This run uses the ASAP7 PDK with modified .lib files. The gates' delay, capacitance and power values were changed, so the results differ from those of the original ASAP7. The other PDK files (.lef, .gds, wire RC) are unchanged.

==> src/rtl/mfcc_feat_stream.sv <==
`default_nettype none
// mfcc_feat_stream: fetches one frame of liftered MFCCs from RAM, appends saturated
// frame-to-frame deltas and streams the words on a valid/ready port.  Rev 1.0
module mfcc_feat_stream #(
  parameter int DATA_W   = 26,
  parameter int NUM_COEF = 12,
  parameter int IDX_W    = 6,
  parameter int DELTA_EN = 1,
  parameter int VAD_GATE = 1
) (
  input  logic              clk,
  input  logic              rst_n,
  input  logic              frame_start,
  input  logic              vad_in,
  output logic [4:0]        rd_addr,
  input  logic [DATA_W-1:0] rd_data,
  output logic [DATA_W-1:0] x_o,
  output logic [IDX_W-1:0]  out_index,
  output logic              dv_out,
  input  logic              out_ready,
  output logic              busy,
  output logic              frame_done,
  output logic              overrun
);

  localparam int NTOT = NUM_COEF * ((DELTA_EN != 0) ? 2 : 1);
  localparam logic signed [DATA_W-1:0] SAT_MAX = {1'b0, {(DATA_W-1){1'b1}}};
  localparam logic signed [DATA_W-1:0] SAT_MIN = {1'b1, {(DATA_W-1){1'b0}}};

  typedef enum logic [1:0] {
    S_IDLE  = 2'd0,
    S_FETCH = 2'd1,
    S_EMIT  = 2'd2,
    S_DONE  = 2'd3
  } state_t;

  state_t                   state_q;
  logic                     vad_q;
  logic                     have_prev_q;
  logic [4:0]               fetch_cnt_q;
  logic [4:0]               rd_addr_q;
  logic [DATA_W-1:0]        x_q;
  logic [IDX_W-1:0]         idx_q;
  logic                     dv_q;
  logic                     busy_q;
  logic                     done_q;
  logic                     overrun_q;
  logic signed [DATA_W-1:0] cur_q  [NUM_COEF];
  logic signed [DATA_W-1:0] prev_q [NUM_COEF];
  logic signed [DATA_W-1:0] delta  [NUM_COEF];
  logic [IDX_W-1:0]         idx_d;
  logic [DATA_W-1:0]        x_d;

  // One extra bit of headroom makes the overflow test a simple sign-bit compare.
  for (genvar k = 0; k < NUM_COEF; k++) begin : g_delta
    logic signed [DATA_W:0] diff;
    assign diff = {cur_q[k][DATA_W-1], cur_q[k]} - {prev_q[k][DATA_W-1], prev_q[k]};
    assign delta[k] = !have_prev_q                      ? '0 :
                      (diff[DATA_W] != diff[DATA_W-1])  ? (diff[DATA_W] ? SAT_MIN : SAT_MAX) :
                                                          diff[DATA_W-1:0];
  end

  always_comb begin
    idx_d = idx_q + IDX_W'(1);
    x_d   = '0;
    for (int k = 0; k < NUM_COEF; k++) begin
      if (idx_d == IDX_W'(k)) x_d = cur_q[k];
      if ((DELTA_EN != 0) && (idx_d == IDX_W'(NUM_COEF + k))) x_d = delta[k];
    end
  end

  always_ff @(posedge clk or negedge rst_n) begin
    if (!rst_n) begin
      state_q     <= S_IDLE;
      vad_q       <= 1'b0;
      have_prev_q <= 1'b0;
      fetch_cnt_q <= '0;
      rd_addr_q   <= '0;
      x_q         <= '0;
      idx_q       <= '0;
      dv_q        <= 1'b0;
      busy_q      <= 1'b0;
      done_q      <= 1'b0;
      overrun_q   <= 1'b0;
      for (int k = 0; k < NUM_COEF; k++) begin
        cur_q[k]  <= '0;
        prev_q[k] <= '0;
      end
    end else begin
      done_q    <= 1'b0;
      overrun_q <= frame_start && (state_q != S_IDLE);
      case (state_q)
        S_IDLE: begin
          if (frame_start) begin
            vad_q       <= vad_in;
            fetch_cnt_q <= '0;
            rd_addr_q   <= '0;
            idx_q       <= '0;
            busy_q      <= 1'b1;
            state_q     <= S_FETCH;
          end
        end

        S_FETCH: begin
          // RAM data for address n arrives while the counter reads n+1.
          for (int k = 0; k < NUM_COEF; k++) begin
            if (fetch_cnt_q == 5'(k + 1)) cur_q[k] <= rd_data;
          end
          if (fetch_cnt_q == 5'(NUM_COEF)) begin
            fetch_cnt_q <= '0;
            rd_addr_q   <= '0;
            if ((VAD_GATE != 0) && !vad_q) begin
              done_q  <= 1'b1;
              state_q <= S_DONE;
            end else begin
              dv_q    <= 1'b1;
              idx_q   <= '0;
              x_q     <= cur_q[0];
              state_q <= S_EMIT;
            end
          end else begin
            fetch_cnt_q <= fetch_cnt_q + 5'd1;
            rd_addr_q   <= (fetch_cnt_q < 5'(NUM_COEF - 1)) ? fetch_cnt_q + 5'd1 : 5'd0;
          end
        end

        S_EMIT: begin
          if (dv_q && out_ready) begin
            if (idx_q == IDX_W'(NTOT - 1)) begin
              dv_q    <= 1'b0;
              x_q     <= '0;
              idx_q   <= '0;
              done_q  <= 1'b1;
              state_q <= S_DONE;
            end else begin
              x_q   <= x_d;
              idx_q <= idx_d;
            end
          end
        end

        S_DONE: begin
          // Gated frames still become the delta reference for the next frame.
          for (int k = 0; k < NUM_COEF; k++) prev_q[k] <= cur_q[k];
          have_prev_q <= 1'b1;
          busy_q      <= 1'b0;
          state_q     <= S_IDLE;
        end

        default: state_q <= S_IDLE;
      endcase
    end
  end

  assign rd_addr    = rd_addr_q;
  assign x_o        = x_q;
  assign out_index  = idx_q;
  assign dv_out     = dv_q;
  assign busy       = busy_q;
  assign frame_done = done_q;
  assign overrun    = overrun_q;

endmodule
`default_nettype wire

==> config.mk <==
export PLATFORM = asap7
export DESIGN_NAME = mfcc_feat_stream
export DESIGN_NICKNAME = d
export VERILOG_FILES = /design/src/rtl/mfcc_feat_stream.sv
export SDC_FILE = /design/constraint.sdc
export NUM_CORES = 2
export LEC_CHECK = 0
export BUFFER_PORTS_ARGS = -buffer_cell BUFx4_ASAP7_75t_R
export CAP_MARGIN = 20
export CELL_PAD_IN_SITES_DETAIL_PLACEMENT = 2
export CELL_PAD_IN_SITES_GLOBAL_PLACEMENT = 2
export CORE_MARGIN = 1.5
export CORE_UTILIZATION = 44
export CORNER = TC
export CTS_CLUSTER_DIAMETER = 10
export DETAILED_ROUTE_END_ITERATION = 8
export GPL_TIMING_DRIVEN = 0
export PLACE_DENSITY = 0.85
export RECOVER_POWER = 50
export SETUP_SLACK_MARGIN = 40.0
export SLEW_MARGIN = 5
export SYNTH_ARGS = -nofsm -noshare
export SYNTH_HDL_FRONTEND = slang
export SYNTH_SLANG_ARGS = --single-unit
export TC_NLDM_LIB_FILES = /design/modified/asap7sc7p5t_AO_RVT_TT_nldm_211120.lib /design/modified/asap7sc7p5t_INVBUF_RVT_TT_nldm_220122.lib /design/modified/asap7sc7p5t_OA_RVT_TT_nldm_211120.lib /design/modified/asap7sc7p5t_SIMPLE_RVT_TT_nldm_211120.lib /design/modified/asap7sc7p5t_SEQ_RVT_TT_nldm_220123.lib
==> constraint.sdc <==
# times in ps, capacitances in fF
create_clock -name clk -period 615 [get_ports clk]
set_input_delay 92.25 -clock clk [delete_from_list [all_inputs] [get_ports clk]]
set_output_delay 92.25 -clock clk [all_outputs]
set_load 5 [all_outputs]
==> asap7_excerpts/config.mk <==
# From asap7/config.mk (excerpt)
# A value set with ?= is a default, which the design's own settings replace.
export DONT_USE_CELLS          = *x1p*_ASAP7* *xp*_ASAP7*
export DONT_USE_CELLS          += SDF* ICG*
export IO_PLACER_H             ?= M4
export IO_PLACER_V             ?= M5
export MIN_ROUTING_LAYER       ?= M2
export MIN_CLK_ROUTING_LAYER   ?= M4
export MAX_ROUTING_LAYER       ?= M7
==> asap7_excerpts/tech.lef <==
# From asap7/lef/asap7_tech_1x_201209.lef (excerpt)
LAYER M2
  TYPE ROUTING ;
  DIRECTION HORIZONTAL ;
  WIDTH 0.018 ;
  PITCH 0.045 0.036 ;
END M2
LAYER M3
  TYPE ROUTING ;
  DIRECTION VERTICAL ;
  PITCH 0.036 ;
  WIDTH 0.018 ;
END M3
LAYER M4
  TYPE ROUTING ;
  DIRECTION HORIZONTAL ;
  PITCH 0.048 ;
  WIDTH 0.024 ;
END M4
LAYER M5
  TYPE ROUTING ;
  DIRECTION VERTICAL ;
  PITCH 0.048 ;
  WIDTH 0.024 ;
END M5
LAYER M6
  TYPE ROUTING ;
  DIRECTION HORIZONTAL ;
  PITCH 0.064 ;
  WIDTH 0.032 ;
END M6
LAYER M7
  TYPE ROUTING ;
  DIRECTION VERTICAL ;
  PITCH 0.064 ;
  WIDTH 0.032 ;
  TYPE ROUTING ;
  DIRECTION VERTICAL ;
END M7
# From asap7/lef/asap7sc7p5t_28_R_1x_220121a.lef (excerpt)
SITE asap7sc7p5t
  CLASS CORE ;
  SIZE 0.054 BY 0.270 ;
END asap7sc7p5t
==> asap7_excerpts/setRC.tcl <==
# From asap7/setRC.tcl (excerpt)
# kohm/um and fF/um, for estimates until the routed wires are extracted.
set_layer_rc -layer M2 -resistance 4.62311E-02 -capacitance 1.84542E-01
set_layer_rc -layer M3 -resistance 3.63251E-02 -capacitance 1.53955E-01
set_layer_rc -layer M4 -resistance 2.03083E-02 -capacitance 1.89434E-01
set_layer_rc -layer M5 -resistance 1.93005E-02 -capacitance 1.71593E-01
set_layer_rc -layer M6 -resistance 1.18619E-02 -capacitance 1.76146E-01
set_layer_rc -layer M7 -resistance 1.25311E-02 -capacitance 1.47030E-01
set_wire_rc -signal -resistance 3.23151E-02 -capacitance 1.73323E-01
set_wire_rc -clock -resistance 5.13971E-02 -capacitance 1.44549E-01
==> asap7_excerpts/modified/cells.lib <==
/* modified .lib (not the original values) */
/* An excerpt, not the whole library; the values are the modified ones that the flow read. Cells:
   for some kinds of gate, the type with the most total area after synthesis. Some cells of the
   worst setup path after synthesis are included. Some of that path's arcs have their delay table,
   with only the index points near the path's slews and loads. Of an arc's conditions, only those
   that set its delay on the path are kept. The other tables are samples, cut to their first index
   points. All files have the units and conditions of the first. Everything else is left out. */
/* /design/modified/asap7sc7p5t_AO_RVT_TT_nldm_211120.lib (modified) */
library (asap7sc7p5t_AO_RVT_TT_nldm_211120) {
  delay_model : table_lookup;
  capacitive_load_unit (1,ff);
  leakage_power_unit : "1pW";
  time_unit : "1ps";
  voltage_unit : "1V";
  input_threshold_pct_fall : 50;
  input_threshold_pct_rise : 50;
  nom_voltage : 0.7;
  output_threshold_pct_fall : 50;
  output_threshold_pct_rise : 50;
  slew_lower_threshold_pct_fall : 10;
  slew_lower_threshold_pct_rise : 10;
  slew_upper_threshold_pct_fall : 90;
  slew_upper_threshold_pct_rise : 90;
  lu_table_template (delay_template_7x7_x1) {
    variable_1 : input_net_transition;
    variable_2 : total_output_net_capacitance;
  }
  power_lut_template (power_template_7x7_x1) {
    variable_1 : input_transition_time;
    variable_2 : total_output_net_capacitance;
  }
  cell (AO21x1_ASAP7_75t_R) {
    area : 0.08748;
    leakage_power () {
      value : 77.6531;
    }
    pin (Y) {
      direction : output;
      function : "(A1 * A2) + (B)";
      max_capacitance : 46.08;
      internal_power () {
        related_pin : "B";
        when : "(!A1 * !A2)";
        rise_power (power_template_7x7_x1) {
          index_1 ("5, 10");
          index_2 ("0.72, 1.44, 2.88");
          values ( \
            "0.0950077, 0.0988184, 0.101938", \
            "0.0910973, 0.0946928, 0.0979273" \
          );
        }
      }
    }
    pin (A1) {
      direction : input;
      capacitance : 0.66723;
      rise_capacitance : 0.66723;
      fall_capacitance : 0.656975;
    }
    pin (A2) {
      direction : input;
      capacitance : 0.684024;
      rise_capacitance : 0.684024;
      fall_capacitance : 0.683532;
    }
    pin (B) {
      direction : input;
      capacitance : 0.684884;
      rise_capacitance : 0.677412;
      fall_capacitance : 0.684884;
    }
  }
  cell (AOI211x1_ASAP7_75t_R) {
    area : 0.17496;
    pin (Y) {
      direction : output;
      function : "(!A1 * !B * !C) + (!A2 * !B * !C)";
      max_capacitance : 46.08;
      timing () {
        related_pin : "C";
        timing_sense : negative_unate;
        timing_type : combinational;
        when : "(!A1 * A2 * !B)";
        cell_rise (delay_template_7x7_x1) {
          index_1 ("10, 20, 40");
          index_2 ("1.44, 2.88");
          values ( \
            "15.1167, 22.3194", \
            "17.61, 24.7003", \
            "22.2601, 30.0721" \
          );
        }
      }
    }
    pin (A1) {
      direction : input;
      capacitance : 0.985622;
      rise_capacitance : 0.976033;
      fall_capacitance : 0.985622;
    }
    pin (A2) {
      direction : input;
      capacitance : 1.08607;
      rise_capacitance : 1.06713;
      fall_capacitance : 1.08607;
    }
    pin (B) {
      direction : input;
      capacitance : 1.05681;
      rise_capacitance : 1.04036;
      fall_capacitance : 1.05681;
    }
    pin (C) {
      direction : input;
      capacitance : 1.15703;
      rise_capacitance : 1.15703;
      fall_capacitance : 1.15621;
    }
  }
}
/* /design/modified/asap7sc7p5t_INVBUF_RVT_TT_nldm_220122.lib (modified) */
library (asap7sc7p5t_INVBUF_RVT_TT_nldm_211120) {
  lu_table_template (delay_template_7x7_x1) {
    variable_1 : input_net_transition;
    variable_2 : total_output_net_capacitance;
  }
  cell (BUFx2_ASAP7_75t_R) {
    area : 0.0729;
    leakage_power () {
      value : 75.0343;
    }
    pin (Y) {
      direction : output;
      function : "A";
      max_capacitance : 92.16;
      timing () {
        related_pin : "A";
        timing_sense : positive_unate;
        timing_type : combinational;
        cell_fall (delay_template_7x7_x1) {
          index_1 ("10, 20");
          index_2 ("2.88, 5.76, 11.52");
          values ( \
            "18.3475, 22.5056, 30.1518", \
            "21.1871, 25.2922, 33.019" \
          );
        }
      }
    }
    pin (A) {
      direction : input;
      capacitance : 0.619764;
      rise_capacitance : 0.619764;
      fall_capacitance : 0.619707;
    }
  }
  cell (INVx1_ASAP7_75t_R) {
    area : 0.04374;
    leakage_power () {
      value : 38.3691;
    }
    pin (Y) {
      direction : output;
      function : "!A";
      max_capacitance : 46.08;
      timing () {
        related_pin : "A";
        timing_sense : negative_unate;
        timing_type : combinational;
        cell_fall (delay_template_7x7_x1) {
          index_1 ("10, 20, 40, 80");
          index_2 ("0.72, 1.44, 2.88, 5.76");
          values ( \
            "5.55337, 7.31491, 10.6825, 17.3874", \
            "7.27639, 9.6295, 13.2492, 19.9418", \
            "9.55368, 12.8323, 17.6999, 25.2353", \
            "12.4974, 17.0769, 23.9016, 33.9426" \
          );
        }
      }
    }
    pin (A) {
      direction : input;
      capacitance : 0.564134;
      rise_capacitance : 0.564134;
      fall_capacitance : 0.563879;
    }
  }
}
/* /design/modified/asap7sc7p5t_OA_RVT_TT_nldm_211120.lib (modified) */
library (asap7sc7p5t_OA_RVT_TT_nldm_211120) {
  lu_table_template (delay_template_7x7_x1) {
    variable_1 : input_net_transition;
    variable_2 : total_output_net_capacitance;
  }
  cell (OA21x2_ASAP7_75t_R) {
    area : 0.10206;
    leakage_power () {
      value : 87.1328;
    }
    pin (Y) {
      direction : output;
      function : "(A1 * B) + (A2 * B)";
      max_capacitance : 92.16;
      timing () {
        related_pin : "A1";
        timing_sense : positive_unate;
        timing_type : combinational;
        cell_rise (delay_template_7x7_x1) {
          index_1 ("10, 20, 40");
          index_2 ("1.44, 2.88");
          values ( \
            "13.3054, 15.4739", \
            "15.2532, 17.3887", \
            "18.5382, 20.7199" \
          );
        }
      }
    }
    pin (A1) {
      direction : input;
      capacitance : 0.721089;
      rise_capacitance : 0.711288;
      fall_capacitance : 0.721089;
    }
    pin (A2) {
      direction : input;
      capacitance : 0.760358;
      rise_capacitance : 0.759101;
      fall_capacitance : 0.760358;
    }
    pin (B) {
      direction : input;
      capacitance : 0.74445;
      rise_capacitance : 0.74445;
      fall_capacitance : 0.734644;
    }
  }
}
/* /design/modified/asap7sc7p5t_SIMPLE_RVT_TT_nldm_211120.lib (modified) */
library (asap7sc7p5t_SIMPLE_RVT_TT_nldm_211120) {
  lu_table_template (delay_template_7x7_x1) {
    variable_1 : input_net_transition;
    variable_2 : total_output_net_capacitance;
  }
  power_lut_template (power_template_7x7_x1) {
    variable_1 : input_transition_time;
    variable_2 : total_output_net_capacitance;
  }
  cell (AND2x2_ASAP7_75t_R) {
    area : 0.08748;
    leakage_power () {
      value : 131.812;
    }
    pin (Y) {
      direction : output;
      function : "(A * B)";
      max_capacitance : 92.16;
    }
    pin (A) {
      direction : input;
      capacitance : 0.425327;
      rise_capacitance : 0.425327;
      fall_capacitance : 0.413691;
    }
    pin (B) {
      direction : input;
      capacitance : 0.463163;
      rise_capacitance : 0.462902;
      fall_capacitance : 0.463163;
    }
  }
  cell (AND3x1_ASAP7_75t_R) {
    area : 0.08748;
    pin (Y) {
      direction : output;
      function : "(A * B * C)";
      max_capacitance : 46.08;
      timing () {
        related_pin : "B";
        timing_sense : positive_unate;
        timing_type : combinational;
        cell_fall (delay_template_7x7_x1) {
          index_1 ("5, 10");
          index_2 ("1.44, 2.88, 5.76, 11.52");
          values ( \
            "9.79516, 12.5774, 17.9544, 28.6244", \
            "10.8496, 13.6357, 19.0151, 29.6823" \
          );
        }
      }
    }
    pin (A) {
      direction : input;
      capacitance : 0.518984;
      rise_capacitance : 0.51841;
      fall_capacitance : 0.518984;
    }
    pin (B) {
      direction : input;
      capacitance : 0.486653;
      rise_capacitance : 0.486653;
      fall_capacitance : 0.476169;
    }
    pin (C) {
      direction : input;
      capacitance : 0.486015;
      rise_capacitance : 0.486015;
      fall_capacitance : 0.474564;
    }
  }
  cell (FAx1_ASAP7_75t_R) {
    area : 0.20412;
    pin (CON) {
      direction : output;
      function : "(!A * !B) + (!A * !CI) + (!B * !CI)";
      max_capacitance : 46.08;
    }
    pin (SN) {
      direction : output;
      function : "(A * B * !CI) + (A * !B * CI) + (!A * B * CI) + (!A * !B * !CI)";
      max_capacitance : 46.08;
      timing () {
        related_pin : "CON";
        timing_sense : negative_unate;
        timing_type : combinational_fall;
        when : "(A * B * !CI)";
        cell_fall (delay_template_7x7_x1) {
          index_1 ("10, 20, 40");
          index_2 ("0.72, 1.44, 2.88");
          values ( \
            "5.95568, 7.76023, 11.3336", \
            "7.70743, 9.68215, 13.208", \
            "10.0576, 12.746, 17.0569" \
          );
        }
      }
    }
    pin (A) {
      direction : input;
      capacitance : 1.88177;
      rise_capacitance : 1.87799;
      fall_capacitance : 1.88177;
    }
    pin (B) {
      direction : input;
      capacitance : 2.05661;
      rise_capacitance : 2.05574;
      fall_capacitance : 2.05661;
    }
    pin (CI) {
      direction : input;
      capacitance : 1.53929;
      rise_capacitance : 1.53707;
      fall_capacitance : 1.53929;
    }
  }
  cell (MAJx2_ASAP7_75t_R) {
    area : 0.13122;
    leakage_power () {
      value : 161.246;
    }
    pin (Y) {
      direction : output;
      function : "(A * B) + (A * C) + (B * C)";
      max_capacitance : 92.16;
    }
    pin (A) {
      direction : input;
      capacitance : 0.615547;
      rise_capacitance : 0.615172;
      fall_capacitance : 0.615547;
    }
    pin (B) {
      direction : input;
      capacitance : 1.16154;
      rise_capacitance : 1.15233;
      fall_capacitance : 1.16154;
    }
    pin (C) {
      direction : input;
      capacitance : 0.98778;
      rise_capacitance : 0.98778;
      fall_capacitance : 0.986923;
    }
  }
  cell (NAND2x1_ASAP7_75t_R) {
    area : 0.08748;
    leakage_power () {
      value : 61.1278;
    }
    pin (Y) {
      direction : output;
      function : "(!A) + (!B)";
      max_capacitance : 46.08;
      timing () {
        related_pin : "A";
        timing_sense : negative_unate;
        timing_type : combinational;
        cell_rise (delay_template_7x7_x1) {
          index_1 ("10, 20");
          index_2 ("1.44, 2.88");
          values ( \
            "11.3655, 15.6871", \
            "14.0659, 18.4411" \
          );
        }
      }
    }
    pin (A) {
      direction : input;
      capacitance : 1.109;
      rise_capacitance : 1.109;
      fall_capacitance : 1.06845;
    }
    pin (B) {
      direction : input;
      capacitance : 1.10917;
      rise_capacitance : 1.1075;
      fall_capacitance : 1.10917;
    }
  }
  cell (NOR2x1_ASAP7_75t_R) {
    area : 0.08748;
    leakage_power () {
      value : 68.9328;
    }
    pin (Y) {
      direction : output;
      function : "(!A * !B)";
      max_capacitance : 46.08;
      timing () {
        related_pin : "A";
        timing_sense : negative_unate;
        timing_type : combinational;
        cell_rise (delay_template_7x7_x1) {
          index_1 ("5, 10");
          index_2 ("0.72, 1.44");
          values ( \
            "5.98252, 7.79102", \
            "6.95173, 8.77451" \
          );
        }
      }
    }
    pin (A) {
      direction : input;
      capacitance : 1.17159;
      rise_capacitance : 1.12758;
      fall_capacitance : 1.17159;
    }
    pin (B) {
      direction : input;
      capacitance : 1.1901;
      rise_capacitance : 1.1901;
      fall_capacitance : 1.18721;
    }
  }
  cell (OR3x1_ASAP7_75t_R) {
    area : 0.08748;
    leakage_power () {
      value : 68.1627;
    }
    pin (Y) {
      direction : output;
      function : "(A) + (B) + (C)";
      max_capacitance : 46.08;
    }
    pin (A) {
      direction : input;
      capacitance : 0.508698;
      rise_capacitance : 0.508698;
      fall_capacitance : 0.506894;
    }
    pin (B) {
      direction : input;
      capacitance : 0.475633;
      rise_capacitance : 0.465899;
      fall_capacitance : 0.475633;
    }
    pin (C) {
      direction : input;
      capacitance : 0.475879;
      rise_capacitance : 0.465237;
      fall_capacitance : 0.475879;
    }
  }
  cell (OR4x1_ASAP7_75t_R) {
    area : 0.10206;
    pin (Y) {
      direction : output;
      function : "(A) + (B) + (C) + (D)";
      max_capacitance : 46.08;
      timing () {
        related_pin : "D";
        timing_sense : positive_unate;
        timing_type : combinational;
        cell_fall (delay_template_7x7_x1) {
          index_1 ("5, 10");
          index_2 ("0.72, 1.44, 2.88");
          values ( \
            "24.9383, 27.7065, 32.1937", \
            "25.6255, 28.3851, 32.8717" \
          );
        }
      }
    }
    pin (A) {
      direction : input;
      capacitance : 0.51271;
      rise_capacitance : 0.51271;
      fall_capacitance : 0.509548;
    }
    pin (B) {
      direction : input;
      capacitance : 0.474595;
      rise_capacitance : 0.465324;
      fall_capacitance : 0.474595;
    }
    pin (C) {
      direction : input;
      capacitance : 0.471088;
      rise_capacitance : 0.461845;
      fall_capacitance : 0.471088;
    }
    pin (D) {
      direction : input;
      capacitance : 0.48782;
      rise_capacitance : 0.477121;
      fall_capacitance : 0.48782;
    }
  }
  cell (TIEHIx1_ASAP7_75t_R) {
    area : 0.04374;
    leakage_power () {
      value : 0.762845;
    }
    pin (H) {
      direction : output;
      function : "1";
    }
  }
  cell (XNOR2x2_ASAP7_75t_R) {
    area : 0.16038;
    leakage_power () {
      value : 158.48;
    }
    pin (Y) {
      direction : output;
      function : "(A * B) + (!A * !B)";
      max_capacitance : 92.16;
      internal_power () {
        related_pin : "B";
        when : "!A";
        rise_power (power_template_7x7_x1) {
          index_1 ("5, 10, 20");
          index_2 ("1.44, 2.88");
          values ( \
            "0.597423, 0.606985", \
            "0.592593, 0.601759", \
            "0.58548, 0.594646" \
          );
        }
      }
    }
    pin (A) {
      direction : input;
      capacitance : 0.953202;
      rise_capacitance : 0.949025;
      fall_capacitance : 0.953202;
    }
    pin (B) {
      direction : input;
      capacitance : 0.921541;
      rise_capacitance : 0.921541;
      fall_capacitance : 0.819055;
    }
  }
  cell (XOR2x2_ASAP7_75t_R) {
    area : 0.16038;
    pin (Y) {
      direction : output;
      function : "(A * !B) + (!A * B)";
      max_capacitance : 92.16;
      timing () {
        related_pin : "A";
        timing_sense : positive_unate;
        timing_type : combinational;
        when : "!B";
        cell_fall (delay_template_7x7_x1) {
          index_1 ("10, 20");
          index_2 ("1.44, 2.88, 5.76, 11.52");
          values ( \
            "20.6729, 23.3908, 27.8233, 35.5178", \
            "23.0722, 25.7817, 30.2152, 37.9094" \
          );
        }
      }
    }
    pin (A) {
      direction : input;
      capacitance : 0.90242;
      rise_capacitance : 0.822364;
      fall_capacitance : 0.90242;
    }
    pin (B) {
      direction : input;
      capacitance : 0.95259;
      rise_capacitance : 0.95259;
      fall_capacitance : 0.94505;
    }
  }
}
/* /design/modified/asap7sc7p5t_SEQ_RVT_TT_nldm_220123.lib (modified) */
library (asap7sc7p5t_SEQ_RVT_TT_nldm_220123) {
  lu_table_template (delay_template_7x7) {
    variable_1 : input_net_transition;
    variable_2 : total_output_net_capacitance;
  }
  power_lut_template (passive_power_template_7x1) {
    variable_1 : input_transition_time;
  }
  cell (DFFASRHQNx1_ASAP7_75t_R) {
    area : 0.37908;
    leakage_power () {
      value : 242.386;
    }
    pin (QN) {
      direction : output;
      function : "IQN";
      max_capacitance : 46.08;
      timing () {
        related_pin : "CLK";
        timing_sense : non_unate;
        timing_type : rising_edge;
        cell_fall (delay_template_7x7) {
          index_1 ("5, 10");
          index_2 ("0.72, 1.44, 2.88");
          values ( \
            "29.2971, 32.5545, 37.641", \
            "30.2556, 33.5204, 38.6094" \
          );
        }
      }
    }
    pin (CLK) {
      direction : input;
      capacitance : 0.499931;
      rise_capacitance : 0.499931;
      fall_capacitance : 0.497984;
      internal_power () {
        when : "(!D * !RESETN * !SETN * !QN)";
        rise_power (passive_power_template_7x1) {
          index_1 ("5, 10, 20");
          values ( \
            "0.320417, 0.31693, 0.311074" \
          );
        }
      }
    }
    pin (D) {
      direction : input;
      capacitance : 0.606613;
      rise_capacitance : 0.606613;
      fall_capacitance : 0.603455;
    }
    pin (RESETN) {
      direction : input;
      capacitance : 0.798973;
      rise_capacitance : 0.798973;
      fall_capacitance : 0.79631;
    }
    pin (SETN) {
      direction : input;
      capacitance : 1.16581;
      rise_capacitance : 1.16342;
      fall_capacitance : 1.16581;
    }
    ff (IQN,IQNN) {
      clear : "!SETN";
      clocked_on : "CLK";
      next_state : "!D";
      preset : "!RESETN";
    }
  }
}
Results with the modified .lib:
Use of the excerpt's cells after synthesis --
Instances and area:
- DFFASRHQNx1 | number 673, area of all instances 255.121 µm²
- XNOR2x2 | number 385, area of all instances 61.746 µm²
- AO21x1 | number 669, area of all instances 58.524 µm²
- OA21x2 | number 490, area of all instances 50.009 µm²
- NAND2x1 | number 553, area of all instances 48.376 µm²
- NOR2x1 | number 376, area of all instances 32.892 µm²
- MAJx2 | number 194, area of all instances 25.457 µm²
- BUFx2 | number 342, area of all instances 24.932 µm²
- INVx1 | number 568, area of all instances 24.844 µm²
- XOR2x2 | number 125, area of all instances 20.048 µm²
- AND2x2 | number 225, area of all instances 19.683 µm²
- AND3x1 | number 101, area of all instances 8.835 µm²
- OR3x1 | number 96, area of all instances 8.398 µm²
- FAx1 | number 36, area of all instances 7.348 µm²
- AOI211x1 | number 16, area of all instances 2.799 µm²
- OR4x1 | number 20, area of all instances 2.041 µm²
- TIEHIx1 | number 1, area of all instances 0.044 µm²
- types not in the excerpt (34) | number 852, area of all instances 110.648 µm²
- total | number 5722, area of all instances 761.747 µm²

Cell delays on the worst setup path before layout --
Ideal clock, no wire load.
Start of the path: path type flip-flop to flip-flop, launch clock arrival 0.0 ps
Arcs:
- DFFASRHQNx1 | pins CLK->QN, transitions rise->fall, slew at the input 0.0 ps, output load 0.62 fF, arc delay 27.9 ps, arrival at the output 27.9 ps
- BUFx2 | pins A->Y, transitions fall->fall, slew at the input 11.4 ps, output load 5.86 fF, arc delay 23.0 ps, arrival at the output 50.9 ps
- XOR2x2 | pins A->Y, transitions fall->fall, slew at the input 18.9 ps, output load 2.96 fF, arc delay 25.6 ps, arrival at the output 76.6 ps
- AO221x1 | pins C->Y, transitions fall->fall, slew at the input 12.8 ps, output load 1.16 fF, arc delay 28.4 ps, arrival at the output 105.0 ps
- AOI211x1 | pins C->Y, transitions fall->rise, slew at the input 13.0 ps, output load 2.25 fF, arc delay 19.9 ps, arrival at the output 124.9 ps
- OA21x2 | pins A1->Y, transitions rise->rise, slew at the input 32.4 ps, output load 2.71 fF, arc delay 19.2 ps, arrival at the output 144.1 ps
- AO21x1 | pins A2->Y, transitions rise->rise, slew at the input 10.6 ps, output load 3.03 fF, arc delay 24.1 ps, arrival at the output 168.2 ps
- NAND3x1 | pins B->Y, transitions rise->fall, slew at the input 25.9 ps, output load 1.09 fF, arc delay 10.3 ps, arrival at the output 178.6 ps
- AO221x1 | pins B1->Y, transitions fall->fall, slew at the input 11.0 ps, output load 1.73 fF, arc delay 28.2 ps, arrival at the output 206.8 ps
- AO221x1 | pins A2->Y, transitions fall->fall, slew at the input 16.1 ps, output load 0.48 fF, arc delay 26.2 ps, arrival at the output 233.0 ps
- AND3x1 | pins B->Y, transitions fall->fall, slew at the input 9.0 ps, output load 3.87 fF, arc delay 15.3 ps, arrival at the output 248.3 ps
- OAI21x1 | pins A2->Y, transitions fall->rise, slew at the input 16.3 ps, output load 1.99 fF, arc delay 10.8 ps, arrival at the output 259.1 ps
- [... 3 more ...]
- FAx1 | pins CI->CON, transitions fall->rise, slew at the input 7.1 ps, output load 1.03 fF, arc delay 11.9 ps, arrival at the output 311.9 ps
- INVx1 | pins A->Y, transitions rise->fall, slew at the input 22.4 ps, output load 1.54 fF, arc delay 10.3 ps, arrival at the output 322.2 ps
- FAx1 | pins CI->CON, transitions fall->rise, slew at the input 11.3 ps, output load 1.81 fF, arc delay 16.1 ps, arrival at the output 338.3 ps
- FAx1 | pins CON->SN, transitions rise->fall, slew at the input 28.3 ps, output load 1.07 fF, arc delay 9.8 ps, arrival at the output 348.0 ps
- NAND2x1 | pins A->Y, transitions fall->rise, slew at the input 17.6 ps, output load 2.40 fF, arc delay 16.3 ps, arrival at the output 364.4 ps
- BUFx2 | pins A->Y, transitions rise->rise, slew at the input 21.7 ps, output load 7.61 fF, arc delay 28.2 ps, arrival at the output 392.6 ps
- OAI22x1 | pins A2->Y, transitions rise->fall, slew at the input 29.2 ps, output load 0.44 fF, arc delay 8.2 ps, arrival at the output 400.8 ps
- OR5x1 | pins E->Y, transitions fall->fall, slew at the input 9.4 ps, output load 0.44 fF, arc delay 30.3 ps, arrival at the output 431.1 ps
- OR5x1 | pins E->Y, transitions fall->fall, slew at the input 9.5 ps, output load 0.49 fF, arc delay 30.6 ps, arrival at the output 461.7 ps
- OR4x1 | pins D->Y, transitions fall->fall, slew at the input 9.8 ps, output load 0.66 fF, arc delay 25.4 ps, arrival at the output 487.0 ps
- AO21x1 | pins A1->Y, transitions fall->fall, slew at the input 9.2 ps, output load 0.62 fF, arc delay 17.5 ps, arrival at the output 504.5 ps
- AO221x1 | pins B1->Y, transitions fall->fall, slew at the input 7.9 ps, output load 0.60 fF, arc delay 23.0 ps, arrival at the output 527.5 ps
At the end point: arrival time 527.5 ps, data required time 610.1 ps, slack 82.7 ps

Results with the modified .lib:
==> results.json <==
{
  "cts-hold-fix-buffers": 0,
  "synth.cell_area_um2": 761.7,
  "synthesis.yosys.warnings": 1,
  "dr.first_iter.drc_count": 1865,
  "place.gp.congestion": 0.6921,
  "critical_path_required_ps": 691,
  "ir_worst_vdd_mv": 5.659,
  "clock_tree.buffer_depth": 3,
  "p_leak_nw": 410.2,
  "slowest_stage_cell_on_the_critical_path": "DFFASRHQNx1",
  "overflow_left_after_global_routing": 0,
  "crit_fanout": 10,
  "end_of_the_worst_register_to_register_path": "x_o[5]$_DFFE_PN0P_",
  "dr_total_vias": 62820,
  "num_io_pins": 72,
  "tightest_slew_ps": 543.8,
  "worst_hold_slack_ps": 14.57,
  "worstRegToRegCells": 21,
  "drive_above_1_share": 0.3567,
  "synth_cells": 5722,
  "first_pass_iters": 8,
  "postSynth.topFlopCell": "DFFASRHQNx1",
  "cts.sinks": 673,
  "final.min_clock_period_ps": 589.2,
  "clock.fmax_mhz": 1697,
  "async_reset_ff_frac": 1.000,
  "placed_cells": 6854,
  "synth.top_cells.by_area": "DFFASRHQNx1 33%, XNOR2x2 8.1%, AO21x1 7.7%",
  "report.final.hold_viol_count": 0,
  "synth_largest_type_area_fraction": 0.3349,
  "route.detailed.drc": 0,
  "arrival_ps": 666,
  "clock_tree.htree_level_count": 2,
  "antenna_cells_inserted": 0,
  "netlist.top_cell.by_area": "DFFASRHQNx1",
  "first_pass_grt_wire_length_mm": 39.23,
  "wirelength_mm": 29.23,
  "core_region_area_mm2": 0.001718,
  "slew_headroom": -0.6993,
  "worst_skew_pair.late_latency_ps": 95,
  "r2r_slack_ps": 26,
  "grt_start_max_net_pins": 132,
  "max_cap_violations": 2,
  "area_growth_syn_to_layout_pct": 10.50,
  "largest_incremental_delay_on_the_critical_path_ps": 51,
  "ys_seq_elements": 673,
  "wl_per_cell_um": 4.193,
  "type_of_origin_of_the_critical_path": "register",
  "cts_made_buffers": 52,
  "violations": "capacitance limit, slew limit",
  "detailed_place_hpwl_mm": 22.58,
  "antenna_left": 0,
  "class_of_the_tightest_hold_or_removal_check": "in2async",
  "worst_r2r_startpoint": "cur_q[291]$_DFFE_PN0P_",
  "status": "finished, violations left",
  "path_cells": "INVx1 > AO22x1 > AO21x1 > OA211x2 > AO21x1 > AO21x1 > AO31x2 > AND4x1 > NOR2x1 > FAx1 > NOR2x1 > OR2x2 > BUFx2 > BUFx2 > OA211x2 > OA211x2 > NAND2x2 > AOI221x1 > AO22x2 > OA211x2 > OAI21x1",
  "die-area_mm2": 0.001990,
  "worst_setup_hold_path_clk_slew_ps": 14,
  "p_per_area_mw_per_mm2": 20130,
  "worstSetupPathType": "reg2reg",
  "timing_max_transition_violations_final": 406,
  "cts-root-buf": "BUFx8",
  "grt_pass1_vias": 53580,
  "tritoncts": "built",
  "skew_ps": 11.43,
  "timing.final.crit_share": 0.9581,
  "drt-vias-per-instance": 9.010,
  "synthDistinctLibCells": 51,
  "cpMostUsedCell": "OA211x2",
  "cp_endpoint_kind": "register",
  "grt_util_all_layers": 0.1680,
  "synthesis.area_per_instance_um2": 0.1331,
  "synth-seq-area-share": 0.3349,
  "final-setup-viol-count": 0,
  "place.port_buffers": 70,
  "rsz_0062_raised_after_global_routing": "yes",
  "fp.dieW_um": 44.61,
  "initial_utilization": 0.4435,
  "most_frequent_cells_in_the_layout": "673 x DFFASRHQNx1, 673 x TIEHIx1, 667 x AO21x1, 569 x INVx1, 551 x NAND2x1",
  "fp-row-count": 153,
  "design.final.nets": 6613,
  "stdcell_count": 6972,
  "height_of_the_die_um": 44.61
}
worst max-delay path, delay by kind of cell, from the launching register on:
family | cells | cell delay (ps)
AOI/OAI and AO/OA | 12 | 300
buffers and inverters | 3 | 97
and+or+nand+nor | 5 | 73
DFF | 1 | 51
adders and majority gates | 1 | 35
stage by stage:
| stage | TNS (ps) | util | cell area (um^2) | setup slack [ps] | total power [W] |
|---|---|---|---|---|---|
| 5_1_grt | 0 | 0.4901 | 841.7 | 20.67 | 0.01727 |
| 2_1_floorplan | 0 | - | 791.1 | 82.66 | 0.01323 |
| 6_report | 0 | 0.4901 | 841.7 | 25.79 | 0.01695 |
| 4_1_cts | 0 | 0.4901 | 841.9 | 39.25 | 0.01671 |
| 3_3_place_gp | -70866 | 0.4713 | 809.5 | -226.7 | 0.01507 |
| 3_5_place_dp | -14.43 | 0.4731 | 812.6 | -14.43 | 0.01518 |
cell families after synthesis:
family / share of synthesized area
AOI/OAI and AO/OA: 0.2630
xor gates and xnor gates: 0.1081
adders and majority gates: 0.04307
buffers and inverters: 0.06743
DFF: 0.3349
other: 0.0001148
and+or+nand+nor: 0.1834
flip-flops by register name (all words and copies together), names as in the netlist:
register,flops
cur_q,312
prev_q,312
x_o,26
out_index,6
fetch_cnt_q,5
rd_addr,4
state_q,2
busy,1
dv_out,1
frame_done,1
have_prev_q,1
overrun,1
vad_q,1
power by group:
| group | total (W) | switching (W) | internal [W] |
|---|---|---|---|
| clock | 0.00144 | 0.000687 | 0.000756 |
| combinational | 0.0119 | 0.00573 | 0.00621 |
| sequential | 0.00356 | 0.000993 | 0.00257 |
| total | 0.0169 | 0.00741 | 0.00953 |
area by class of cell:
| type | instances | area, um^2 |
|---|---|---|
| Fill cell | 11200 | 875.9 |
| Multi-Input combinational cell | 4121 | 456.2 |
| Sequential cell | 673 | 255.1 |
| Tie cell | 674 | 29.48 |
| Buffer | 354 | 26.43 |
| Inverter | 572 | 25.08 |
| Clock buffer | 58 | 17.23 |
| Tap cell | 383 | 11.17 |
| Clock inverter | 39 | 10.76 |
| Timing Repair Buffer | 98 | 10.24 |
timing repair:
item                       4_1_cts  5_1_grt
pin swaps                       14       38
gates resized for setup         13       11
setup endpoints to repair       21       15
setup buffers                    9        9
worst max-delay path by stage:
stage	from	endpoint	slack, ps	depth (start not counted)
floorplan	cur_q[214]$_DFFE_PN0P_	x_o[21]$_DFFE_PN0P_	83	25
global placement	rst_n	prev_q[273]$_DFFE_PN0P_	-227	1
detailed placement	cur_q[214]$_DFFE_PN0P_	x_o[5]$_DFFE_PN0P_	-14	27
CTS	cur_q[214]$_DFFE_PN0P_	x_o[5]$_DFFE_PN0P_	39	27
global route	rst_n	prev_q[243]$_DFFE_PN0P_	21	6
finish	cur_q[291]$_DFFE_PN0P_	x_o[5]$_DFFE_PN0P_	26	21
layer usage:
metal / routed length, um / GRT usage
M2: 10020 / 0.3905
M3: 13460 / 0.3237
M4: 4850 / 0.08024
M5: 793 / 0.02937
M6: 84 / 0.002453
M7: 21 / 0.001078
cells in the mapped netlist, types with 29 or more instances:
cell / number
MAJx2: 194
OA222x2: 29
DFFASRHQNx1: 673
FAx1: 36
AO21x1: 669
AO22x1: 73
OR3x1: 96
INVx1: 568
AND3x1: 101
AO221x1: 56
AND2x2: 225
AOI221x1: 33
AND4x1: 60
BUFx2: 342
OA21x2: 490
XNOR2x2: 385
XOR2x2: 125
OAI21x1: 62
AO32x1: 29
NAND2x1: 553
OA22x2: 75
NOR2x1: 376
OA211x2: 145
AOI22x1: 34
OR2x2: 77
AOI21x1: 48
Note: power is estimated with default switching activity, not from simulation.
